===== src/rtl/chaos_sync_pkg.sv =====
// rtl/chaos_sync_pkg.sv - shared types, marker default and header check rule for the chaos sync receiver
package chaos_sync_pkg;

    typedef enum logic [1:0] {
        ST_HUNT      = 2'd0,
        ST_GET_STATE = 2'd1,
        ST_GET_CHECK = 2'd2,
        ST_PAYLOAD   = 2'd3
    } rx_state_e;

    localparam logic [31:0] DEFAULT_SYNC_MARKER = 32'hA5C3_5A3C;

    // Widest word the check helper handles; narrower words are zero-extended and masked.
    localparam int CHECK_MAX_W = 64;

    // The header check word must be the bitwise inverse of the state word.
    function automatic logic check_matches(
        input logic [CHECK_MAX_W-1:0] word,
        input logic [CHECK_MAX_W-1:0] state,
        input logic [CHECK_MAX_W-1:0] mask
    );
        return ((word ^ ~state) & mask) == '0;
    endfunction

endpackage


===== src/rtl/sat_counter16.sv =====
// rtl/sat_counter16.sv - 16-bit event counter that sticks at all-ones
module sat_counter16 (
    input  logic        clk,
    input  logic        rst,
    input  logic        inc,
    output logic [15:0] count
);

    logic [15:0] count_d;
    logic [15:0] count_q;

    // Next count: step on inc unless already pinned at the top.
    always_comb begin
        count_d = count_q;
        if (inc && (count_q != 16'hFFFF)) begin
            count_d = count_q + 16'd1;
        end
    end

    // Count register with synchronous clear.
    always_ff @(posedge clk) begin
        if (rst) begin
            count_q <= 16'd0;
        end else begin
            count_q <= count_d;
        end
    end

    assign count = count_q;

endmodule


===== src/rtl/chaos_sync_receiver.sv =====
// rtl/chaos_sync_receiver.sv - frame hunter and payload decryptor locked to an external chaotic keystream
module chaos_sync_receiver
    import chaos_sync_pkg::*;
#(
    parameter int                    DATA_WIDTH    = 32,
    parameter int                    PAYLOAD_WORDS = 64,
    parameter logic [DATA_WIDTH-1:0] SYNC_MARKER   = DATA_WIDTH'(DEFAULT_SYNC_MARKER)
) (
    input  logic                  clk,
    input  logic                  rst,
    input  logic [DATA_WIDTH-1:0] in_data,
    input  logic                  in_valid,
    output logic                  in_ready,
    input  logic [DATA_WIDTH-1:0] key_in,
    output logic                  sync_en,
    output logic [DATA_WIDTH-1:0] sync_state,
    output logic                  next_key_en,
    output logic [DATA_WIDTH-1:0] out_data,
    output logic                  out_valid,
    input  logic                  out_ready,
    output logic                  locked,
    output logic                  check_error,
    output logic [15:0]           frames_ok,
    output logic [15:0]           sync_errors
);

    localparam int CNT_W = (PAYLOAD_WORDS > 1) ? $clog2(PAYLOAD_WORDS) : 1;
    localparam logic [CNT_W-1:0] LAST_IDX = CNT_W'(PAYLOAD_WORDS - 1);
    localparam logic [CHECK_MAX_W-1:0] WORD_MASK = {CHECK_MAX_W{1'b1}} >> (CHECK_MAX_W - DATA_WIDTH);

    rx_state_e             state_d, state_q;
    logic [DATA_WIDTH-1:0] sync_state_d, sync_state_q;
    logic [DATA_WIDTH-1:0] out_data_d, out_data_q;
    logic                  out_valid_d, out_valid_q;
    logic [CNT_W-1:0]      cnt_d, cnt_q;
    logic                  check_error_d, check_error_q;
    logic                  sync_pulse, key_pulse;
    logic                  frame_done, hdr_error;
    logic                  accept;

    // Payload stalls only when an undrained output word would be overwritten.
    assign in_ready = (state_q != ST_PAYLOAD) || !out_valid_q || out_ready;
    assign accept   = in_valid && in_ready;

    // Next-state, capture and pulse decode for the frame FSM.
    always_comb begin
        state_d       = state_q;
        sync_state_d  = sync_state_q;
        out_data_d    = out_data_q;
        out_valid_d   = out_valid_q && !out_ready;
        cnt_d         = cnt_q;
        check_error_d = 1'b0;
        sync_pulse    = 1'b0;
        key_pulse     = 1'b0;
        frame_done    = 1'b0;
        hdr_error     = 1'b0;
        case (state_q)
            ST_HUNT: begin
                if (accept && (in_data == SYNC_MARKER)) begin
                    state_d = ST_GET_STATE;
                end
            end
            ST_GET_STATE: begin
                if (accept) begin
                    sync_state_d = in_data;
                    state_d      = ST_GET_CHECK;
                end
            end
            ST_GET_CHECK: begin
                if (accept) begin
                    if (check_matches(CHECK_MAX_W'(in_data), CHECK_MAX_W'(sync_state_q), WORD_MASK)) begin
                        sync_pulse = 1'b1;
                        cnt_d      = '0;
                        state_d    = ST_PAYLOAD;
                    end else begin
                        check_error_d = 1'b1;
                        hdr_error     = 1'b1;
                        state_d       = (in_data == SYNC_MARKER) ? ST_GET_STATE : ST_HUNT;
                    end
                end
            end
            ST_PAYLOAD: begin
                if (accept) begin
                    out_data_d  = in_data ^ key_in;
                    out_valid_d = 1'b1;
                    key_pulse   = 1'b1;
                    if (cnt_q == LAST_IDX) begin
                        cnt_d      = '0;
                        frame_done = 1'b1;
                        state_d    = ST_HUNT;
                    end else begin
                        cnt_d = cnt_q + 1'b1;
                    end
                end
            end
            default: state_d = ST_HUNT;
        endcase
    end

    // Frame FSM and datapath registers with synchronous clear.
    always_ff @(posedge clk) begin
        if (rst) begin
            state_q       <= ST_HUNT;
            sync_state_q  <= '0;
            out_data_q    <= '0;
            out_valid_q   <= 1'b0;
            cnt_q         <= '0;
            check_error_q <= 1'b0;
        end else begin
            state_q       <= state_d;
            sync_state_q  <= sync_state_d;
            out_data_q    <= out_data_d;
            out_valid_q   <= out_valid_d;
            cnt_q         <= cnt_d;
            check_error_q <= check_error_d;
        end
    end

    // The generator steps one cycle after these pulses, so they must fire in the
    // acceptance cycle itself; a registered copy would let back-to-back payload
    // words see a stale key.
    assign sync_en     = sync_pulse && !rst;
    assign next_key_en = key_pulse && !rst;

    assign sync_state  = sync_state_q;
    assign out_data    = out_data_q;
    assign out_valid   = out_valid_q;
    assign locked      = (state_q == ST_PAYLOAD);
    assign check_error = check_error_q;

    sat_counter16 u_frames_ok (
        .clk   (clk),
        .rst   (rst),
        .inc   (frame_done),
        .count (frames_ok)
    );

    sat_counter16 u_sync_errors (
        .clk   (clk),
        .rst   (rst),
        .inc   (hdr_error),
        .count (sync_errors)
    );

endmodule

===== config.mk =====
export PLATFORM = asap7
export DESIGN_NAME = chaos_sync_receiver
export DESIGN_NICKNAME = d
export VERILOG_FILES = /design/src/rtl/chaos_sync_pkg.sv /design/src/rtl/sat_counter16.sv /design/src/rtl/chaos_sync_receiver.sv
export SDC_FILE = /design/constraint.sdc
export NUM_CORES = 1
export LEC_CHECK = 0
export ABC_AREA = 1
export BUFFER_PORTS_ARGS = -buffer_cell BUFx4_ASAP7_75t_R
export CAP_MARGIN = 25
export CELL_PAD_IN_SITES_DETAIL_PLACEMENT = 1
export CELL_PAD_IN_SITES_GLOBAL_PLACEMENT = 2
export CORE_MARGIN = 3
export CORE_UTILIZATION = 35
export CORNER = BC
export CTS_BUF_LIST = BUFx16f_ASAP7_75t_R
export DETAILED_ROUTE_END_ITERATION = 10
export GPL_TIMING_DRIVEN = 1
export PLACE_DENSITY = 0.89
export SLEW_MARGIN = 30
export SYNTH_ARGS = -nofsm -noshare
export SYNTH_HDL_FRONTEND = slang
export SYNTH_SLANG_ARGS = --single-unit

===== constraint.sdc =====
# times in ps, capacitances in fF
create_clock -name clk -period 310 [get_ports clk]
set_input_delay 62 -clock clk [delete_from_list [all_inputs] [get_ports clk]]
set_output_delay 62 -clock clk [all_outputs]
set_load 2 [all_outputs]

Word level (Yosys, flattened, before mapping)
Index checks and enable logic that the tools add are counted.
- output and inout port bits: 102
- input bits: 68
- word-level logic and storage cells: 73
- register bits after elaboration: 106
- equal/unequal tests: 14
- add/sub/neg operators: 3
- bitwise operators: 3
- mux-type cells: 26
- reduce and logical (&&, ||, !) cells: 19
- operator list (kind ; count):
    zero test 64 bit ; 1
    XOR 32 bit ; 2
    adder 16 x 1 -> 16 bit, second input constant ; 2
    equality test 32 bit, second input constant ; 1
    inequality test 16 bit, second input constant ; 2
    NOT 32 bit ; 1
    two-way mux 6 bit ; 4
    two-way mux 1 bit ; 14
    two-way mux 2 bit ; 6
    one-hot mux 6 bit (2 select lines) ; 1
    inequality test 2 bit, second input constant ; 5
    one-hot mux 2 bit (4 select lines) ; 1
    logical AND 1 bit ; 7
    adder 6 x 1 -> 6 bit, second input constant ; 1
    equality test 6 bit, second input constant ; 1
    AND reduction 5 bit ; 1
    equality test 2 bit, second input constant ; 2
    inequality test 2 x 1 -> 1 bit, second input constant ; 2
    AND reduction 2 bit ; 2
    AND reduction 4 bit ; 1
    zero test 1 bit ; 3
    equality test 2 x 1 -> 1 bit, second input constant ; 1
    zero test 2 bit ; 1
    logical OR 1 bit ; 2
    nonzero test 2 bit ; 1

Longest topological paths before layout
Gate-level depths: netlist (run 1).
- depth after elaboration: 7
- gate-level depth with buffers: 11
- gate-level depth less buffers: 10

Modules after synthesis
A second synthesis (run 1) with hierarchy kept.
- cells, all modules: 770
- area total of the unflattened synthesis: 94.449 um^2
- modules (own cells, without submodules) (module ; cells each ; instances ; area each (um^2) ; sequential area each (um^2)):
    chaos_sync_receiver ; 490 ; 1 ; 62.344 ; 21.578
    sat_counter16 ; 140 ; 2 ; 16.053 ; 4.666

Least setup slack after synthesis (run 1)
OpenSTA, ideal clock, no wires.
- path kind: input to output
- start point: in rst
- end point: out sync_en
- cell stages on the path: 5
- buffers on the path: 3
- path slack: 76.2 ps
- data arrival time: 171.8 ps
- required time: 248.0 ps
- cells stage by stage: BUFx2 > INVx1 > BUFx2 > BUFx2 > AND3x1
- word-level cells in the longest chain between the ends: 2
- ends and longest elaborated chain (what ; RTL line ; text):
    start, declared ; chaos_sync_receiver.sv:10 ; input logic rst,
    zero test 1 bit ; chaos_sync_receiver.sv:122 ; assign sync_en = sync_pulse && !rst;
    logical AND 1 bit ; chaos_sync_receiver.sv:122 ;
    end, declared ; chaos_sync_receiver.sv:15 ; output logic sync_en,
Every way passes these cells.

Final worst setup path (run 1)
- start point: reg state_q[1]
- end point: out sync_en
- word-level cells in the longest chain between the ends: 7
- elaborated cells on any way between the ends: 8
- classes of those cells: eq/ne: 2; mux: 2; reduce/logical: 4
- ends and longest elaborated chain (what ; RTL line ; text):
    start, declared ; chaos_sync_receiver.sv:31 ; rx_state_e state_d, state_q;
    start signal, assigned ; chaos_sync_receiver.sv:110 ; state_q <= state_d;
    inequality test 2 bit ; chaos_sync_receiver.sv:42 ; assign in_ready = (state_q != ST_PAYLOAD) || !out_valid_q || out_ready;
    logical OR 1 bit (2 in a row) ; chaos_sync_receiver.sv:42 ;
    logical AND 1 bit ; chaos_sync_receiver.sv:43 ; assign accept = in_valid && in_ready;
    two-way mux 1 bit ; chaos_sync_receiver.sv:70 ; if (accept) begin
    two-way mux 1 bit * ; chaos_sync_receiver.sv:57 ; case (state_q)
    logical AND 1 bit * ; chaos_sync_receiver.sv:122 ;
Mark *: on every way between the ends. The rest lies on a longest branch, timed or not.

==> results of run 1 <==
cells in the mapped netlist (5+ instances only):
master                number  area [µm²]
NAND2x2_ASAP7_75t_R        5       0.729
NAND3x1_ASAP7_75t_R        6       0.962
AND2x2_ASAP7_75t_R        13        1.14
NAND2x1_ASAP7_75t_R      131        11.5
XNOR2x2_ASAP7_75t_R       63        10.1
NOR2x1_ASAP7_75t_R        82        7.17
AOI21x1_ASAP7_75t_R       32        3.73
BUFx2_ASAP7_75t_R         27        1.97
OA21x2_ASAP7_75t_R         8       0.816
XOR2x2_ASAP7_75t_R        40        6.42
AO21x1_ASAP7_75t_R        15        1.31
AND3x1_ASAP7_75t_R        16        1.40
INVx2_ASAP7_75t_R          5       0.292
OA211x2_ASAP7_75t_R       64        7.46
DFFHQNx1_ASAP7_75t_R     106        30.9
OAI21x1_ASAP7_75t_R       25        2.92
INVx1_ASAP7_75t_R        123        5.38
power by group through the flow:
| stage | Sequential, mW | Combinational (mW) | Clock (mW) |
|---|---|---|---|
| floorplan | 0.533 | 0.0839 | 0 |
| global placement | 0.533 | 0.134 | 0 |
| detailed placement | 0.533 | 0.135 | 0 |
| CTS | 0.517 | 0.135 | 0.587 |
| global route | 0.515 | 0.139 | 0.604 |
| finish | 0.516 | 0.133 | 0.581 |
stage by stage:
stage	hold slack [ps]	utilization [%]	instance area, µm²	worst slack, ps	total power [mW]
2_1_floorplan	35.2	-	97.8	76.2	0.616
3_3_place_gp	36.1	42.7	117	30.0	0.667
3_5_place_dp	36.7	42.7	117	30.5	0.667
6_report	37.0	44.2	121	13.5	1.23
5_1_grt	38.4	44.2	121	0.0380	1.26
4_1_cts	37.0	44.2	121	2.04	1.24
sequential cells by signal (all words and copies together), names as in the netlist:
register	cells
sync_state	32
check_error	1
u_sync_errors.count	16
cnt_q	6
out_valid	1
state_q	2
u_frames_ok.count	16
out_data	32
cells by family (layout without fill, tap and decap cells):
kind of cell | Yosys count | after routing | share of synthesized area [%]
simple gates | 268 | 268 | 26.0
buf+inv | 162 | 326 | 8.47
xor+xnor | 103 | 103 | 16.9
flops | 106 | 106 | 31.6
compound gates | 147 | 147 | 17.0
final timing paths:
| check | from | endpoint |
|---|---|---|
| setup / recovery | state_q[1] | sync_en |
| hold / removal | u_frames_ok.count[2] | u_frames_ok.count[2] |
| setup reg to reg | u_sync_errors.count[0] | u_sync_errors.count[8] |
| hold reg to reg | u_frames_ok.count[2] | u_frames_ok.count[2] |
layout make-up:
cell class / instances / area, µm² / share of cell area [%]
Sequential cell: 106 / 30.9 / 25.5
Clock inverter: 4 / 0.292 / 0.240
Clock buffer: 12 / 3.85 / 3.17
Tap cell: 122 / 3.56 / 2.93
Inverter: 131 / 5.92 / 4.87
Timing Repair Buffer: 179 / 18.2 / 15.0
Multi-Input combinational cell: 518 / 58.7 / 48.3
critical path: stages, from the launching register on:
cell                  delay, ps
DFFHQNx1_ASAP7_75t_R         53
INVx2_ASAP7_75t_R            20
NAND2x2_ASAP7_75t_R          19
INVx3_ASAP7_75t_R            13
NAND2x2_ASAP7_75t_R          14
AND3x2_ASAP7_75t_R           31
AND3x1_ASAP7_75t_R           22
BUFx4_ASAP7_75t_R            20
cells in the final DEF, fill, tap and decap left out, drive strengths merged:
cell type and count:
AND4 2, OA211 64, OAI21 25, OR3 1, AO22 1, AOI22 2
NOR2 84, AO21 15, DFFHQN 106, OR2 1, NAND3 7, NOR3 6
BUF 191, AND3 17, NAND2 136, AOI21 32, XOR2 40, OR4 1
AND2 13, INV 135, XNOR2 63, OA21 8
timing repair:
action,in CTS,in global routing
resized for setup,0,1
setup endpoints to repair,0,1
setup buffers,0,0
per-layer routing:
| layer | wire length [µm] | up-vias | GRT usage (%) |
|---|---|---|---|
| M4 | 354 | 100 | 4.45 |
| M1 | - | 2763 | - |
| M3 | 1010 | 267 | 10.0 |
| M5 | 188 | 0 | 2.77 |
| M7 | 0 | - | 0 |
| M6 | 0 | 0 | 0 |
| M2 | 905 | 3576 | 11.3 |
==> run_results.csv, run 1 <==
group,metric,value,unit
outcome,outcome,"finished, final reports clean",
synthesis,async_reset_ff_share,0,%
die,fp.dieH,22.7,µm
worst_hold_path,min-delay-path-class,"register to register",
finish,num-fill-cells,1747,
clock_network,clock_pin_transition_on_the_worst_setup_and_hold_timing_paths,12,ps
synthesis,post_synth_instance_area,97.8,µm²
routing,remaining_drc_errors,0,
clock_network,cts-buffers-inserted,9,
place,place_inst,1056,
power,seq_power_share,42.0,%
timing,fmax,3370,MHz
power,comb_power_share,10.8,%
power,p_leak,86.2,nW
synthesis,ys.flop_type,"DFFHQNx1_ASAP7_75t_R",
clock_network,cts.sink_count,106,
timing,final-hold-violation-count,0,
finish,finish.net_count,1013,
timing,finalSetupTns,0,ps
timing,setup_viols_final,0,
grt,overflow,0,
finish,n_antenna_cell,0,
synthesis,post_synthesis_sequential_area_ratio,31.6,%
place,routabilityCongestion,0.518,
power,sw_pwr,279,µW
timing,finalCritPeriodShare,95.6,%
clock_network,cts_hold_buf,0,
clock_network,cts.htree.levels,3,
power,power_density,10100,nW/µm²
routing,detail_route.wl_per_cell,2.29,µm
die,core_area,275,µm²
synthesis,synth_cells,786,
worst_setup_path,setup.reg_to_reg.worst_slack,58,ps
die,floorplan.die.width,22.7,µm
synthesis,synthesized_net_count,854,
grt,grt_pass1_vias,6553,
synthesis,postSynthRegisterBits,106,
power,clkPwrFrac,47.2,%
worst_hold_path,min_delay_path_depth,1,
worst_setup_path,worst_setup_path_start_kind,"register",
finish,fin_cells,1072,
worst_setup_path,path_max_fanout,6,
synthesis,post_synth.cell_area_avg,0.124,µm²
place,dp_wirelength,2030,µm
timing,grt_setup_unrepaired,"no",
worst_setup_path,critical_path_required,248,ps
clock_network,tritoncts,"done",
clock_network,cts.path.max_buffers,2,
timing,final.setup_skew,4.63,ps
power,internal_power,951,µW
routing,totalWireLength,2460,µm
routing,drtIter0Drc,111,
clock_network,clock_insertion_delay_at_the_later_pin_of_the_skew_report,41,ps
timing,final-max-slew-violation-count,0,
clock_network,root_buffer,"BUFx16f_ASAP7_75t_R",
timing,period_minus_slack,296,ps
worst_setup_path,reg2regPathDepth,9,
finish,layout-area-overhead-vs-synth,24.3,%
place,port_buffers,169,
grt,largest_net_degree_at_the_start_of_global_routing,42,
timing,pin_slew_with_the_least_headroom_to_its_limit,107,ps
power,vdd.ir_drop.worst,5.28,mV
timing,relSlewSlack,66.5,%
die,initial_core_util,35.6,%
die,dieArea,516,µm²
routing,detailroute.via_count,6706,
grt,first_pass_grt_wire_length,3690,µm
finish,layout_cell_share_with_drive_strength_beyond_1,42.9,%
synthesis,yosysWarningCount,1,
synthesis,yosys.cell_types.count,32,
die,row_count,61,
grt,grt_usage,5.75,%
flow_run,maxCapViolations,0,
worst_setup_path,timing_worst_setup_path_type,"register to output pin",
routing,vias_per_cell,6.26,
worst_setup_path,cp-end-kind,"output pin",
power,power.share.switching,22.7,%
routing,first_pass_iters,4,
die,ios,170,
worst_setup_path,critPathArrivalTime,234,ps
routing,antenna_viol_nets_final,0,
(Power assumes the default switching activity.)
==> run 2: changes to the inputs <==
Clock period 310 ps to 303 ps, I/O delays scaled along.
==> run 2 against run 1 <==
  * Total power shrank 3.5%
  * Utilization shrank 0.058 points
  * Non-clock buffer count grew 3
  * Cell count up 0.28%
  * Combinational power about the same
  * Wire length increased by 0.85%
  * Sequential share of layout area about the same
==> run_results.csv, run 2 (same netlist as run 1, synthesis figures left out) <==
group,metric,value,unit
outcome,outcome,"finished, final reports clean",
place,place_inst,1057,
grt,grt_usage,5.79,%
worst_setup_path,setup.reg_to_reg.worst_slack,49,ps
finish,layout-area-overhead-vs-synth,24.1,%
routing,first_pass_iters,4,
place,placed_cell_area,117,µm²
grt,first_pass_grt_wire_length,3720,µm
die,core_area,275,µm²
worst_setup_path,critPathTopFamily,"simple AND/OR/NAND/NOR gates",
clock_network,cts.htree.levels,3,
routing,totalWireLength,2480,µm
die,row_count,61,
worst_setup_path,cp-end-kind,"output pin",
clock_network,cts.sink_count,106,
finish,final_area,121,µm²
clock_network,root_buffer,"BUFx16f_ASAP7_75t_R",
worst_setup_path,critical_path_required,242,ps
timing,final-max-slew-violation-count,0,
worst_setup_path,r2r_start,"u_sync_errors.count[0]",
clock_network,tritoncts,"done",
timing,final-hold-violation-count,0,
finish,fin_cells,1075,
die,fp.dieH,22.7,µm
routing,antenna_viol_nets_final,0,
timing,final.setup_skew,5.64,ps
finish,num-fill-cells,1759,
worst_setup_path,path_max_fanout,6,
grt,largest_net_degree_at_the_start_of_global_routing,47,
grt,grt_pass1_vias,6568,
place,dp_wirelength,2040,µm
worst_setup_path,cpMaxStageDelayCell,"DFFHQNx2_ASAP7_75t_R",
power,p_leak,86.1,nW
worst_setup_path,cp.buffers_inverters,3,
power,power_density,9790,nW/µm²
grt,overflow,0,
routing,vias_per_cell,6.22,
timing,finalCritPeriodShare,95.9,%
finish,n_antenna_cell,0,
worst_hold_path,min-delay-path-class,"register to register",
place,routabilityCongestion,0.525,
routing,detail_route.wl_per_cell,2.31,µm
worst_setup_path,crit_path_start,"state_q[1]",
power,vdd.ir_drop.worst,6.52,mV
timing,setup_viols_final,0,
power,design_power_total,1.19,mW
place,pre_cts_slack,26.4,ps
worst_setup_path,timing_worst_setup_path_type,"register to output pin",
finish,multiInputGateArea,58.7,µm²
clock_network,cts.path.max_buffers,2,
routing,remaining_drc_errors,0,
worst_setup_path,worst_setup_path_start_kind,"register",
timing,fmax,3440,MHz
finish,layout.cells.most_common_list,"169 x BUFx4_ASAP7_75t_R, 131 x NAND2x1_ASAP7_75t_R, 122 x INVx1_ASAP7_75t_R, 104 x DFFHQNx1_ASAP7_75t_R, 82 x NOR2x1_ASAP7_75t_R",
worst_setup_path,timing.critical_path.cells,"INVx2 > NAND2x2 > INVx3 > NAND2x2 > AND3x2 > AND3x1 > BUFx4",
timing,pin_slew_with_the_least_headroom_to_its_limit,105,ps
die,dieArea,516,µm²
worst_setup_path,critPathArrivalTime,230,ps
worst_setup_path,dominant_cell_type_by_count_on_the_critical_path,"NAND2x2_ASAP7_75t_R",
timing,fin_hold_ws,37.1,ps
finish,finish.net_count,1016,
timing,finalSetupTns,0,ps
finish,layout_commonest_cell,"BUFx4_ASAP7_75t_R",
place,port_buffers,169,
die,initial_core_util,35.6,%
timing,relSlewSlack,67.2,%
die,floorplan.die.width,22.7,µm
clock_network,cts-buffers-inserted,9,
finish,utilization,44.2,%
timing,grt_setup_unrepaired,"no",
finish,layout_cell_share_with_drive_strength_beyond_1,43.2,%
worst_setup_path,cpPeakStageDelay,51,ps
routing,detailroute.via_count,6683,
clock_network,clock_insertion_delay_at_the_later_pin_of_the_skew_report,42,ps
die,ios,170,
worst_hold_path,worst_hold_path_startpoint,"u_sync_errors.count[4]",
routing,drtIter0Drc,83,
clock_network,clock_pin_transition_on_the_worst_setup_and_hold_timing_paths,11,ps
flow_run,maxCapViolations,0,
finish,register_cell_area_after_layout,30.9,µm²
timing,period_minus_slack,291,ps
timing,setup_slack,12.4,ps
run 2: changes by cell type in the layout (fill, tap and decap cells not counted):
cell                      change
BUFx16f_ASAP7_75t_R           -3
CKINVDCx6p67_ASAP7_75t_R      +1
BUFx6f_ASAP7_75t_R            -1
DFFHQNx2_ASAP7_75t_R          +1
INVx6_ASAP7_75t_R             +1
BUFx3_ASAP7_75t_R             +4
INVx5_ASAP7_75t_R             +1
DFFHQNx1_ASAP7_75t_R          -1
INVx2_ASAP7_75t_R             -1
INVx3_ASAP7_75t_R             +1
run 2: layer usage:
layer  vias up  wire length [µm]  GRT usage (%)
M7           -                 0              0
M6           0                 0              0
M5           0               176           2.71
M4         100               346           4.32
M3         280              1050           10.4
M2        3533               910           11.3
M1        2770                 -              -
run 2: cell type report:
cell class	instances	area share, %
Timing Repair Buffer	182	15.2
Clock inverter	7	0.721
Multi-Input combinational cell	518	48.4
Inverter	131	4.88
Sequential cell	106	25.5
Clock buffer	9	2.38
Tap cell	122	2.93
run 2: final timing paths:
path / endpoint / depth (start not counted)
max: sync_en / 7
min reg2reg: u_sync_errors.count[4] / 1
max reg2reg: u_sync_errors.count[8] / 9
min: u_sync_errors.count[4] / 1
run 2: report_power, final:
part | switching (mW) | total, mW | leakage (nW) | internal (mW)
Sequential | 0.0000000000638 | 0.528 | 17.6 | 0.528
Clock | 0.237 | 0.524 | 3.44 | 0.286
Combinational | 0.0562 | 0.136 | 65.0 | 0.0798
run 2: what timing repair did:
action / CTS / global route
hold buffers: 0 / 0
setup endpoints to repair: 0 / 1
resized for setup: 0 / 2
setup buffers: 0 / 2
==> run 3: changes to the inputs <==
Settings changed: ABC_AREA 1 to not set, CORE_MARGIN 3 to not set, HOLD_SLACK_MARGIN set to 5.0, PLACE_DENSITY 0.89 to 0.9.
==> run 3 against run 2 <==
  * Combinational power fell by 14%
  * Count of clock-buffer cells in the layout rose by 1
  * Cell count fell by 8.8%
  * Cell area fell by 7.1%
  * Via count rose by 2.1%
==> run_results.csv, run 3 <==
group,metric,value,unit
synthesis,synth_area_leader_cell,"DFFHQNx1_ASAP7_75t_R",
timing,finalCritPeriodShare,99.7,%
routing,detail_route.wl_per_cell,2.29,µm
finish,n_antenna_cell,0,
power,power_density,10500,nW/µm²
place,dp_wirelength,1710,µm
clock_network,cts_hold_buf,0,
synthesis,yosys-top-cells-area,"DFFHQNx1_ASAP7_75t_R 35%, XOR2x2_ASAP7_75t_R 11%, OA211x2_ASAP7_75t_R 9.9%",
power,design_power_total,1.18,mW
finish,layout_cell_share_with_drive_strength_beyond_1,49.8,%
synthesis,synthesized_net_count,740,
worst_hold_path,min-delay-path-class,"register to register",
worst_setup_path,crit_path_start,"sync_state[26]",
flow_run,maxCapViolations,0,
worst_setup_path,r2r_start,"state_q[0]",
timing,setup_viols_final,0,
timing,fmax,3310,MHz
routing,drtIter0Drc,134,
clock_network,tritoncts,"done",
clock_network,cts.sink_count,106,
worst_setup_path,path_max_fanout,2,
synthesis,post_synth_instance_area,87.3,µm²
synthesis,ys.flop_type,"DFFHQNx1_ASAP7_75t_R",
routing,first_pass_iters,2,
timing,fin_hold_ws,39.4,ps
synthesis,ys_top_cells_by_count,"119 x INVx1_ASAP7_75t_R, 106 x DFFHQNx1_ASAP7_75t_R, 74 x OA211x2_ASAP7_75t_R",
clock_network,clock_pin_transition_on_the_worst_setup_and_hold_timing_paths,11,ps
clock_network,cts-buffers-inserted,9,
timing,pin_slew_with_the_least_headroom_to_its_limit,131,ps
synthesis,yosysMostFrequentCell,"INVx1_ASAP7_75t_R",
synthesis,yosys.cell_types.count,37,
worst_setup_path,cp-end-kind,"output pin",
routing,totalWireLength,2240,µm
clock_network,cts.htree.levels,3,
power,vdd.ir_drop.worst,5.37,mV
routing,antenna_viol_nets_final,0,
clock_network,cts.path.max_buffers,2,
place,placed_cell_area,108,µm²
clock_network,root_buffer,"BUFx16f_ASAP7_75t_R",
worst_hold_path,worst_hold_path_startpoint,"u_sync_errors.count[15]",
synthesis,post_synthesis_sequential_area_ratio,35.4,%
grt,grt_usage,8.53,%
worst_setup_path,worst_setup_path_start_kind,"register",
clock_network,clock_insertion_delay_at_the_later_pin_of_the_skew_report,39,ps
die,floorplan.die.width,17.8,µm
synthesis,synthDominantCellAreaShare,35.4,%
grt,largest_net_degree_at_the_start_of_global_routing,92,
die,ios,170,
worst_setup_path,critPathArrivalTime,241,ps
timing,final-hold-violation-count,0,
worst_setup_path,critical_path_required,242,ps
finish,layout.cells.most_common_list,"168 x BUFx4_ASAP7_75t_R, 118 x INVx1_ASAP7_75t_R, 102 x DFFHQNx1_ASAP7_75t_R, 74 x OA211x2_ASAP7_75t_R, 60 x XOR2x2_ASAP7_75t_R",
grt,overflow,0,
timing,grt_setup_unrepaired,"yes",
worst_setup_path,timing_worst_setup_path_type,"register to output pin",
timing,setup_slack,0.967,ps
timing,relSlewSlack,59.1,%
synthesis,post_synth.cell_area_avg,0.130,µm²
synthesis,synth_cells,672,
synthesis,async_reset_ff_share,0,%
power,p_leak,83.0,nW
routing,detailroute.via_count,6822,
finish,layout-area-overhead-vs-synth,29.0,%
synthesis,postSynthRegisterBits,106,
routing,remaining_drc_errors,0,
finish,finish.net_count,927,
timing,final.setup_skew,4.03,ps
die,core_area,247,µm²
die,fp.dieH,17.8,µm
die,dieArea,317,µm²
routing,vias_per_cell,6.96,
outcome,outcome,"finished, final reports clean",
timing,final-max-slew-violation-count,0,
place,routabilityCongestion,0.546,
finish,layout_commonest_cell,"BUFx4_ASAP7_75t_R",
die,initial_core_util,35.4,%
grt,grt_pass1_vias,6521,
finish,final_area,113,µm²
place,port_buffers,169,
grt,first_pass_grt_wire_length,3470,µm
timing,period_minus_slack,302,ps
die,row_count,58,
place,pre_cts_slack,5.63,ps
synthesis,yosysWarningCount,1,
## run 3: cell count changes after synthesis, sizes merged, moves of 21 or more
cell	delta
XNOR2	-42
NAND2	-94
XOR2	+24
AOI21	-30
NOR2	-68
OR4	+26
AO21	+30
OAI21	-21
## run 3: layout make-up
cell class                 count  area [µm²]
timing repair buffer         211        21.1
multi-input combinational    411        48.3
fill                        1609         134
clock inverter                 6       0.452
inverter                     120        5.31
clock buffer                  10        3.21
tap                          116        3.38
sequential                   106        31.0
## run 3: cell families after synthesis
logic type	Yosys count	share of synthesized area (%)
flops	106	35.4
xor+xnor	85	15.7
simple gates	173	19.2
buf+inv	155	9.43
compound gates	153	20.3
## run 3: path summary, 6_finish.rpt
check                                  to  slack, ps  cells after the start
setup / recovery                  sync_en          1                      7
hold / removal    u_sync_errors.count[15]         39                      1
setup reg to reg                 cnt_q[1]         49                      7
hold reg to reg   u_sync_errors.count[15]         39                      1
## run 3: timing repair
item                                    in CTS  in global routing
endpoints found under the setup margin       1                  1
setup buffers                               13                  1
endpoints found under the hold margin        0                  0
pin swaps                                    8                  5
resized for setup                            5                  0
## run 3: where the power goes
group	switching (mW)	internal [mW]
logic	0.0439	0.0734
clock network	0.224	0.310
registers	0.00000000126	0.529
## run 3: metrics by stage
| step | TNS, ps | util, % | std cells |
|---|---|---|---|
| global route | -4.65 | 45.6 | 980 |
| finish | 0 | 45.6 | 980 |
| global placement | 0 | 43.6 | 950 |
| detailed placement | 0 | 43.6 | 950 |
| CTS | 0 | 45.6 | 979 |
| floorplan | 0 | - | 672 |
## run 3: worst max-delay path, stage by stage, from the launching register on
cell and delay [ps]:
DFFHQNx2_ASAP7_75t_R 45, XOR2x2_ASAP7_75t_R 21, OR4x1_ASAP7_75t_R 27, OR4x1_ASAP7_75t_R 34, OR3x2_ASAP7_75t_R 29, OR3x1_ASAP7_75t_R 23, INVx1_ASAP7_75t_R 9, BUFx4f_ASAP7_75t_R 14
## run 3: per-layer routing
layer / global-route usage, % / wire, µm / vias to the layer above
M2: 19.4 / 900 / 3703
M4: 3.58 / 212 / 106
M3: 16.4 / 1040 / 373
M1: - / - / 2638
M7: 0 / 0 / -
M6: 0 / 0 / 0
M5: 2.53 / 89 / 2
